--- src/rtl/lsu_mw.sv ---
// lsu_mw: memory/writeback load-store unit; runs loads/stores as req/ack bus
// transactions, stalls the pipeline meanwhile and selects the writeback value.
module lsu_mw #(
    parameter int TIMEOUT = 255
) (
    input  logic        clk,
    input  logic        rst,
    input  logic [4:0]  mem_op_mw,
    input  logic [31:0] alu_mw,
    input  logic [31:0] data_wr_mw,
    input  logic [31:0] pc_mw,
    input  logic [1:0]  wb_sel_mw,
    input  logic        rf_wr_mw,
    input  logic [31:0] csr_rdata,
    output logic        dbus_req,
    output logic        dbus_we,
    output logic [31:0] dbus_addr,
    output logic [31:0] dbus_wdata,
    output logic [3:0]  dbus_be,
    input  logic [31:0] dbus_rdata,
    input  logic        dbus_ack,
    output logic        stall_mw,
    output logic [31:0] wdata_wb,
    output logic        rf_wr_en,
    output logic        misalign_mw,
    output logic        bus_err
);
    typedef enum logic [1:0] {IDLE, BUSY, DONE} state_t;
    localparam logic [7:0] LAST = 8'(TIMEOUT - 1);

    state_t      r_state, w_next;
    logic [7:0]  r_cnt;
    logic        r_req, r_we, r_to;
    logic [31:0] r_addr, r_wdata, r_ld_buf;
    logic [3:0]  r_be;

    logic        w_ld, w_st, w_mem, w_legal, w_access, w_mis, w_go;
    logic [2:0]  w_f3;
    logic [1:0]  w_off;
    logic [31:0] w_shift, w_ext, w_st_data, w_wb;
    logic [3:0]  w_st_be;

    assign w_ld     = mem_op_mw[4];
    assign w_st     = mem_op_mw[3];
    assign w_f3     = mem_op_mw[2:0];
    assign w_off    = alu_mw[1:0];
    assign w_mem    = w_ld | w_st;
    assign w_legal  = (w_f3 == 3'b000) | (w_f3 == 3'b001) | (w_f3 == 3'b010) |
                      (w_f3 == 3'b100) | (w_f3 == 3'b101);
    assign w_access = (w_ld ^ w_st) & w_legal;
    assign w_mis    = ((w_f3[1:0] == 2'b01) & w_off[0]) | ((w_f3[1:0] == 2'b10) & (|w_off));
    assign w_go     = w_access & ~w_mis;

    assign w_st_data = (w_f3[1:0] == 2'b00) ? {4{data_wr_mw[7:0]}} :
                       (w_f3[1:0] == 2'b01) ? {2{data_wr_mw[15:0]}} : data_wr_mw;
    assign w_st_be   = (w_f3[1:0] == 2'b00) ? (4'b0001 << w_off) :
                       (w_f3[1:0] == 2'b01) ? (w_off[1] ? 4'b1100 : 4'b0011) : 4'b1111;

    // Address and funct3 stay valid while stalled, so they steer load extraction.
    assign w_shift = dbus_rdata >> {w_off, 3'b000};
    assign w_ext   = (w_f3 == 3'b000) ? {{24{w_shift[7]}}, w_shift[7:0]} :
                     (w_f3 == 3'b001) ? {{16{w_shift[15]}}, w_shift[15:0]} :
                     (w_f3 == 3'b100) ? {24'b0, w_shift[7:0]} :
                     (w_f3 == 3'b101) ? {16'b0, w_shift[15:0]} : w_shift;

    assign w_wb = (wb_sel_mw == 2'd0) ? alu_mw :
                  (wb_sel_mw == 2'd1) ? r_ld_buf :
                  (wb_sel_mw == 2'd2) ? pc_mw + 32'd4 : csr_rdata;

    assign dbus_req   = r_req;
    assign dbus_we    = r_we;
    assign dbus_addr  = r_addr;
    assign dbus_wdata = r_wdata;
    assign dbus_be    = r_be;
    assign wdata_wb   = rst ? 32'd0 : w_wb;

    always_ff @(posedge clk) begin
        if (rst) r_state <= IDLE;
        else     r_state <= w_next;
    end

    always_comb begin
        w_next      = r_state;
        stall_mw    = 1'b0;
        rf_wr_en    = 1'b0;
        misalign_mw = 1'b0;
        bus_err     = 1'b0;
        case (r_state)
            IDLE: begin
                stall_mw    = w_go;
                misalign_mw = w_access & w_mis;
                rf_wr_en    = rf_wr_mw & ~w_mem;
                w_next      = w_go ? BUSY : IDLE;
            end
            BUSY: begin
                stall_mw = 1'b1;
                w_next   = (dbus_ack || r_cnt == LAST) ? DONE : BUSY;
            end
            DONE: begin
                rf_wr_en = rf_wr_mw & ~r_to;
                bus_err  = r_to;
                w_next   = IDLE;
            end
            default: w_next = IDLE;
        endcase
        if (rst) begin
            stall_mw    = 1'b0;
            rf_wr_en    = 1'b0;
            misalign_mw = 1'b0;
            bus_err     = 1'b0;
        end
    end

    always_ff @(posedge clk) begin
        if (rst) begin
            r_req    <= 1'b0;
            r_we     <= 1'b0;
            r_to     <= 1'b0;
            r_cnt    <= 8'd0;
            r_addr   <= 32'd0;
            r_wdata  <= 32'd0;
            r_be     <= 4'd0;
            r_ld_buf <= 32'd0;
        end else if (r_state == IDLE && w_go) begin
            r_req   <= 1'b1;
            r_we    <= w_st;
            r_to    <= 1'b0;
            r_cnt   <= 8'd0;
            r_addr  <= {alu_mw[31:2], 2'b00};
            r_wdata <= w_st_data;
            r_be    <= w_st_be;
        end else if (r_state == BUSY) begin
            if (dbus_ack) begin
                r_req <= 1'b0;
                if (w_ld) r_ld_buf <= w_ext;
            end else if (r_cnt == LAST) begin
                r_req    <= 1'b0;
                r_ld_buf <= 32'd0;
                r_to     <= 1'b1;
            end else begin
                r_cnt <= r_cnt + 8'd1;
            end
        end
    end
endmodule

--- config.mk ---
export PLATFORM = asap7
export DESIGN_NAME = lsu_mw
export DESIGN_NICKNAME = d
export VERILOG_FILES = /design/src/rtl/lsu_mw.sv
export SDC_FILE = /design/constraint.sdc
export NUM_CORES = 1
export LEC_CHECK = 0
export BUFFER_PORTS_ARGS = -buffer_cell BUFx4_ASAP7_75t_R
export CORE_MARGIN = 1
export CORE_UTILIZATION = 58
export CORNER = WC
export DETAILED_ROUTE_END_ITERATION = 16
export GPL_TIMING_DRIVEN = 0
export PLACE_DENSITY = 0.89
export SLEW_MARGIN = 20
export SYNTH_ARGS = -nofsm -noshare
export SYNTH_HDL_FRONTEND = slang
export SYNTH_SLANG_ARGS = --single-unit
--- constraint.sdc ---
# times in ps, capacitances in fF
create_clock -name clk -period 1000 [get_ports clk]
set_input_delay 200 -clock clk [delete_from_list [all_inputs] [get_ports clk]]
set_output_delay 200 -clock clk [all_outputs]
set_load 1 [all_outputs]
==> results.cfg, run 1 <==
[finish]
finish.utilization_pct = 76.9
area_growth_pct = 29.0
drive_gt1_share_pct = 57.2
fin_nets = 1463
diodes = 0

[detailed_routing]
drc = 0
wl_um = 3320
routed_via_density = 7.43
wire_per_inst_um = 2.37
ant_nets = 0
vias = 10400
drtIter0Drc = 264
first_pass_iters = 4

[clock_network]
hold_buffers = 0
clock_path_buffers = 2
ctsResizeCount = 0
cts_root_buf = BUFx4
numCtsBuffers = 9
clk_pin_slew_ps = 57
worstSkewPairLatency_ps = 107
cts_setup_buffers = 0
numClockSinks = 111
cts_tree = built
htreeDepth = 3

[yosys]
ys_types = 37
synth_seq_cells = 111
synth_warnings = 1
synth-async-reset-ratio_pct = 0
syn_area_per_cell_sq_um = 0.114
synthCells = 1008
ys_seq_area_share_pct = 28.1
synthesis.area_sq_um = 115
yosys.area.top_type = DFFHQNx1
synth_top_area_share_pct = 28.1
synth_area_leaders = DFFHQNx1 (28%), OA211x2 (8.6%), BUFx2 (7.8%), AND2x2 (7.8%), AO21x1 (5.8%)
ys.flop_type = DFFHQNx1

[die]
fp-row-count = 51
fp.dieW_um = 16.1
ios = 277
start_util_pct = 59.6
chipHeight_um = 16.1
die-area_sq_um = 259
coreArea_sq_um = 193

[global_routing]
overflow = 0
track_usage_pct = 15.1
grt_pass1_vias = 9075
grt_start_max_net_pins = 24
grt_pass1_wl_um = 4940

[critical_path]
path_cells = BUFx4 > AND5x1 > BUFx2 > AND4x1 > BUFx2 > AND4x1 > XOR2x2 > OA21x2 > BUFx4
slowest_stage = AND5x1
critical_path_class = in -> out
path_max_fanout = 10
arrival_ps = 635
critPathRequiredTime_ps = 800
start_kind = input pin
slowest_delay_ps = 69
end_kind = primary output

[sta]
maxSlewViolCount = 0
timing.fmax_mhz = 1200
relSlewSlack_pct = 65.8
skew_ps = 11.9
period_share_pct = 83.5
worst_pin_slew_ps = 109
layout_min_cycle_time_ps = 835
rsz0062_at_grt = no
finalHoldViolations = 0
fin_tns_setup_ps = 0
finalSetupViolCount = 0

[pwr]
seqPwrFrac_pct = 41.7
leakagePower_nw = 2130
power_switching_uw = 86.2
vdd_ir_drop_max_mv = 0.987
power_frac_comb_pct = 36.1
clkPwrFrac_pct = 22.3
intPower_uw = 192
sw_frac_of_total_pct = 30.8
power.density_nw_per_um2 = 1880

[placed_design]
gp_congestion = 0.624
port_buffers = 272
post-dp-hpwl_um = 2730

[hold_path]
hold_path_class = reg -> reg

[run]
drv_cap = 0

[run_status]
status = complete, no violations
## state kept, by name (all words and copies together), names as in the netlist
name and flops:
r_to 1, r_cnt 8, dbus_we 1, r_ld_buf 32, r_state 2, dbus_wdata 32
dbus_req 1, dbus_be 4, dbus_addr 30
## critical path, delay by kind of cell
kind	cells	cell delay (ps)
AOI/OAI and AO/OA	1	36
xor gates and xnor gates	1	43
and+or+nand+nor	3	177
buffers and inverters	4	176
## cells in the final DEF, fill, tap and decap left out, types with 2 or more instances in the layout
cell type and n:
OR5x1 3, INVx1 115, AND3x1 39, AND5x1 8
NAND2x1 61, AO32x1 18, OAI21x1 6, AOI21x1 15
TIELOx1 2, BUFx6f 4, CKINVDCx10 2, XNOR2x2 13
BUFx3 24, AND4x1 11, AO22x1 11, AO222x2 4
DFFHQNx1 111, AO21x1 76, BUFx4 281, NOR2x1 12
OR4x1 5, INVx6 3, OA21x2 37, OAI22x1 14
BUFx2 124, AO221x1 18, OR3x1 18, OR2x2 38
XOR2x2 18, AND2x2 103, OA211x2 85, AOI211x1 8
## power groups by stage
stage | combinational, mW | sequential, mW | clock, mW
finish | 0.101 | 0.117 | 0.0624
detailed placement | 0.101 | 0.121 | 0
global route | 0.105 | 0.117 | 0.0657
floorplan | 0.0611 | 0.121 | 0
global placement | 0.0998 | 0.121 | 0
CTS | 0.101 | 0.117 | 0.0624
## layout make-up
type                            count  area (sq um)
Inverter                          115          5.03
Fill cell                        1016          44.6
Tap cell                          102          2.97
Multi-Input combinational cell    629          66.1
Timing Repair Buffer              272          27.8
Tie cell                            2        0.0875
Clock buffer                        9         0.919
Sequential cell                   111          32.4
Buffer                            152          11.7
Clock inverter                      7          1.78
## cells in the mapped netlist (3+ instances only)
| master | instances |
|---|---|
| AOI21x1 | 15 |
| AO22x1 | 11 |
| AO21x1 | 76 |
| AND5x1 | 8 |
| OA211x2 | 85 |
| NAND2x1 | 61 |
| OAI21x1 | 6 |
| INVx1 | 115 |
| AND3x1 | 39 |
| NOR2x1 | 12 |
| OR4x1 | 5 |
| XOR2x2 | 18 |
| OR5x1 | 3 |
| AND2x2 | 103 |
| OR3x1 | 18 |
| BUFx6f | 4 |
| OR2x2 | 38 |
| AOI211x1 | 8 |
| AO32x1 | 18 |
| AND4x1 | 11 |
| OAI22x1 | 14 |
| XNOR2x2 | 13 |
| DFFHQNx1 | 111 |
| AO222x2 | 4 |
| BUFx2 | 124 |
| BUFx3 | 24 |
| AO221x1 | 18 |
| OA21x2 | 37 |
## cell families after synthesis
kind of cell,after synthesis,share of synthesized area (%)
buffers and inverters,267,14.5
other,1,0.0379
AO/OA/AOI/OAI,296,29.4
XOR/XNOR,31,4.31
AND/OR/NAND/NOR,302,23.6
flip-flops,111,28.1
## path summary, 6_finish.rpt
check                    start            to  slack [ps]  depth (start not counted)
setup / recovery      pc_mw[4]  wdata_wb[30]         165                          9
hold / removal    r_ld_buf[19]  r_ld_buf[19]          84                          1
setup reg to reg    r_state[1]  dbus_addr[3]         475                          8
hold reg to reg   r_ld_buf[19]  r_ld_buf[19]          84                          1
## routing by layer
metal  wire length, um  global-route usage (%)  up-vias
M1                   -                       -     3953
M2                1190                    36.6     5296
M3                1460                    28.1      986
M4                 524                    4.97      163
M5                 150                    4.44        0
M6                   0                       0        0
M7                   0                       0        -
## stage by stage
step	cell area, sq um	setup WS, ps	std cells	hold slack (ps)	total power [mW]
after floorplan	115	266	1009	78.6	0.182
after global placement	146	174	1383	82.6	0.221
after detailed placement	146	172	1383	85.0	0.222
after CTS	149	170	1399	84.3	0.280
after global routing	149	162	1399	86.1	0.288
final	149	165	1399	83.9	0.280
No activity file was read; power rests on OpenSTA's default activity.
==> inputs of run 2 (changes only) <==
--- a/config.mk
+++ b/config.mk
@@ -7,11 +7,11 @@
 export LEC_CHECK = 0
 export BUFFER_PORTS_ARGS = -buffer_cell BUFx4_ASAP7_75t_R
 export CORE_MARGIN = 1
-export CORE_UTILIZATION = 58
+export CORE_UTILIZATION = 54
 export CORNER = WC
 export DETAILED_ROUTE_END_ITERATION = 16
 export GPL_TIMING_DRIVEN = 0
-export PLACE_DENSITY = 0.89
+export PLACE_DENSITY = 0.84
 export SLEW_MARGIN = 20
 export SYNTH_ARGS = -nofsm -noshare
 export SYNTH_HDL_FRONTEND = slang
==> constraint.sdc (replaced) <==
# times in ps, capacitances in fF
create_clock -name clk -period 850 [get_ports clk]
set_input_delay 170 -clock clk [delete_from_list [all_inputs] [get_ports clk]]
set_output_delay 170 -clock clk [all_outputs]
set_load 1 [all_outputs]
==> results.cfg, run 2 (synthesis results as in run 1) <==
[sta]
finalHoldViolations = 0
hold_slack_ps = 82.3
maxSlewViolCount = 0
layout_min_cycle_time_ps = 773
finalSetupViolCount = 0
skew_ps = 11.3
period_share_pct = 91.0
fin_tns_setup_ps = 0
rsz0062_at_grt = no
relSlewSlack_pct = 61.7
worst_pin_slew_ps = 122
finalWorstSetupSlack_ps = 76.8
timing.fmax_mhz = 1290

[hold_path]
hold_path_class = reg -> reg
hold_end = r_ld_buf[18]
min-delay-start = r_ld_buf[18]
hold_depth = 1

[die]
fp.dieW_um = 16.6
ios = 277
fp-row-count = 53
coreArea_sq_um = 209
chipHeight_um = 16.6
die-area_sq_um = 276
start_util_pct = 55.3

[critical_path]
critPathRequiredTime_ps = 680
end_kind = primary output
path_max_fanout = 10
crit_start = pc_mw[4]
rr_worst_depth = 8
arrival_ps = 603
start_kind = input pin
critical_path_class = in -> out
r2r-end = dbus_addr[6]
worstReg2RegStart = r_state[1]
rrSetupSlack_ps = 330

[finish]
drive_gt1_share_pct = 57.2
area_growth_pct = 29.4
fin_nets = 1463
final_cell_mix = BUFx4 (281), BUFx2 (125), INVx1 (115)
finalInstanceArea_sq_um = 149
final_common_cell = BUFx4
diodes = 0

[run_status]
status = complete, no violations

[detailed_routing]
wl_um = 3330
drtIter0Drc = 207
first_pass_iters = 4
drc = 0
ant_nets = 0
routed_via_density = 7.46
wire_per_inst_um = 2.37
vias = 10500

[global_routing]
overflow = 0
grt_pass1_wl_um = 4920
grt_start_max_net_pins = 21
track_usage_pct = 14.1
grt_pass1_vias = 9175

[clock_network]
clk_pin_slew_ps = 50
numClockSinks = 111
cts_tree = built
ctsResizeCount = 0
clock_path_buffers = 2
htreeDepth = 3
cts_root_buf = BUFx4
numCtsBuffers = 9
hold_buffers = 0
worstSkewPairLatency_ps = 104
cts_setup_buffers = 0

[placed_design]
port_buffers = 272
pre_cts_ws_ps = 80.4
gp_congestion = 0.621
place_area_sq_um = 146
post-dp-hpwl_um = 2730

[run]
drv_cap = 0

[pwr]
power.density_nw_per_um2 = 2280
leakagePower_nw = 2140
vdd_ir_drop_max_mv = 1.13
run 2: through the flow:
step           utilization (%)  instances  power (mW)
2_1_floorplan                -       1009       0.214
3_3_place_gp              70.1       1387       0.260
3_5_place_dp              70.1       1387       0.261
4_1_cts                   71.5       1403       0.340
5_1_grt                   71.5       1403       0.349
6_report                  71.5       1403       0.340
run 2: worst max-delay path by stage:
stage | to | cells after the start
detailed placement | wdata_wb[30] | 9
global placement | wdata_wb[30] | 9
finish | wdata_wb[30] | 9
global route | wdata_wb[30] | 9
CTS | wdata_wb[30] | 9
floorplan | wdata_wb[30] | 7
run 2: final cells by class:
class,count,area [sq um]
plain buffers,152,11.7
clock buffers,12,1.87
clock inverters,4,1.14
fillers,1184,59.5
inverters,115,5.03
multi-input cells,629,66.1
flip-flops and latches,111,32.4
well taps,106,3.09
tie cells,2,0.0875
repair buffers,272,27.8
run 2: per-layer routing:
layer  GRT usage, %  up-vias  wire length, um  share of wire (%)
M5             4.65        2              175                5.3
M3             25.5      934             1430                 43
M7                0        -                0                  0
M6                0        0                0                  0
M4             4.68      183              490                 15
M1                -     3953                -                  -
M2             34.4     5394             1230                 37
run 2: worst max-delay path, cell delays in order:
cell	delay, ps
BUFx4	31
AND5x1	68
BUFx2	56
AND4x1	53
BUFx2	47
AND4x1	55
XOR2x2	43
OA21x2	38
BUFx4	41
run 2: report_power, final:
part	switching [mW]	leakage, nW	internal [mW]	total, mW
clock network	0.0459	46.5	0.0384	0.0843
logic	0.0474	1800	0.0697	0.119
registers	0.00367	292	0.133	0.137
total	0.0970	2140	0.241	0.340
==> inputs of run 3 (changes only) <==
--- a/config.mk
+++ b/config.mk
@@ -6,12 +6,14 @@
 export NUM_CORES = 1
 export LEC_CHECK = 0
 export BUFFER_PORTS_ARGS = -buffer_cell BUFx4_ASAP7_75t_R
+export CELL_PAD_IN_SITES_DETAIL_PLACEMENT = 0
+export CELL_PAD_IN_SITES_GLOBAL_PLACEMENT = 2
 export CORE_MARGIN = 1
-export CORE_UTILIZATION = 54
+export CORE_UTILIZATION = 34
 export CORNER = WC
 export DETAILED_ROUTE_END_ITERATION = 16
 export GPL_TIMING_DRIVEN = 0
-export PLACE_DENSITY = 0.84
+export PLACE_DENSITY_LB_ADDON = 0.1
 export SLEW_MARGIN = 20
 export SYNTH_ARGS = -nofsm -noshare
 export SYNTH_HDL_FRONTEND = slang
==> constraint.sdc (replaced) <==
# times in ps, capacitances in fF
create_clock -name clk -period 920 [get_ports clk]
set_input_delay 184 -clock clk [delete_from_list [all_inputs] [get_ports clk]]
set_output_delay 184 -clock clk [all_outputs]
set_load 1 [all_outputs]
==> results.cfg, run 3 (synthesis results as in run 1) <==
[placed_design]
port_buffers = 272
gp_congestion = 0.582
post-dp-hpwl_um = 3130
pre_cts_ws_ps = 122
place_area_sq_um = 147

[critical_path]
rrSetupSlack_ps = 397
critical_path_class = in -> out
critPathRequiredTime_ps = 736
path_max_fanout = 10
arrival_ps = 615
end_kind = primary output
start_kind = input pin

[pwr]
leakagePower_nw = 2120
vdd_ir_drop_max_mv = 0.829
power.density_nw_per_um2 = 2000

[clock_network]
clk_pin_slew_ps = 52
numClockSinks = 111
worstSkewPairLatency_ps = 106
ctsResizeCount = 0
clock_path_buffers = 2
numCtsBuffers = 9
htreeDepth = 3
cts_setup_buffers = 0
hold_buffers = 0
cts_root_buf = BUFx4
cts_tree = built

[finish]
fin_nets = 1463
final_common_cell = BUFx4
drive_gt1_share_pct = 57.2
diodes = 0
final_cell_mix = BUFx4 (281), BUFx2 (124), INVx1 (115)
area_growth_pct = 29.6
finalInstanceArea_sq_um = 149

[sta]
skew_ps = 12.0
worst_pin_slew_ps = 119
period_share_pct = 86.8
layout_min_cycle_time_ps = 799
rsz0062_at_grt = no
finalHoldViolations = 0
fin_tns_setup_ps = 0
finalSetupViolCount = 0
finalWorstSetupSlack_ps = 121
timing.fmax_mhz = 1250
maxSlewViolCount = 0
relSlewSlack_pct = 62.7

[detailed_routing]
routed_via_density = 7.01
ant_nets = 0
vias = 10000
wire_per_inst_um = 2.65
wl_um = 3790
drc = 0
drtIter0Drc = 272
first_pass_iters = 4

[die]
coreArea_sq_um = 332
chipHeight_um = 20.4
ios = 277
start_util_pct = 34.7
fp-row-count = 67
fp.dieW_um = 20.4
die-area_sq_um = 417

[hold_path]
hold_path_class = reg -> reg

[global_routing]
grt_start_max_net_pins = 21
track_usage_pct = 10.8
overflow = 0
grt_pass1_wl_um = 5420
grt_pass1_vias = 9127

[run_status]
status = complete, no violations

[run]
drv_cap = 0
[run 3: changes by cell type in the layout (fill, tap and decap cells not counted), sizes merged]
cell,previous run,this run
INV,116,117
BUF,436,434
CKINVDC,3,4
[run 3: critical path, stage by stage]
cell and delay [ps]:
BUFx4 31, AND5x1 69, BUFx2 57, AND4x1 51, BUFx2 47, AND4x1 55, XOR2x2 43, OA21x2 36
BUFx4 40
[run 3: worst paths after layout]
kind,end,from,cells past startpoint
worst max-delay path,wdata_wb[30],pc_mw[4],9
worst min-delay path,r_ld_buf[22],r_ld_buf[22],1
worst max register to register,dbus_addr[6],r_state[1],8
worst min register to register,r_ld_buf[22],r_ld_buf[22],1
[run 3: metrics by stage]
step / hold WS (ps) / total power, mW / instances / util (%)
after floorplan: 78.6 / 0.198 / 1009 / -
after global placement: 81.9 / 0.243 / 1415 / 44.3
after detailed placement: 81.8 / 0.243 / 1415 / 44.3
after CTS: 81.6 / 0.301 / 1431 / 45.0
after global routing: 82.6 / 0.310 / 1431 / 45.0
final: 81.4 / 0.300 / 1431 / 45.0
[run 3: power breakdown]
group	total [mW]	switching [mW]	internal (mW)
Combinational	0.110	0.0443	0.0644
Sequential	0.127	0.00337	0.123
Clock	0.0625	0.0427	0.0198
[run 3: layout make-up]
type	instances	area (sq um)
well taps	134	3.91
inverters	115	5.03
flip-flops and latches	111	32.4
clock buffers	10	1.04
multi-input cells	629	66.1
fillers	1895	183
plain buffers	152	11.7
tie cells	2	0.0875
clock inverters	6	1.43
repair buffers	272	27.8
[run 3: per-layer routing]
metal  wire length [um]  vias up  track usage, %
M7                    0        -               0
M6                    0        0               0
M5                  196        0            3.54
M4                  322      160            3.30
M3                 1560      583            18.8
M2                 1720     5341            27.3
M1                    -     3953               -
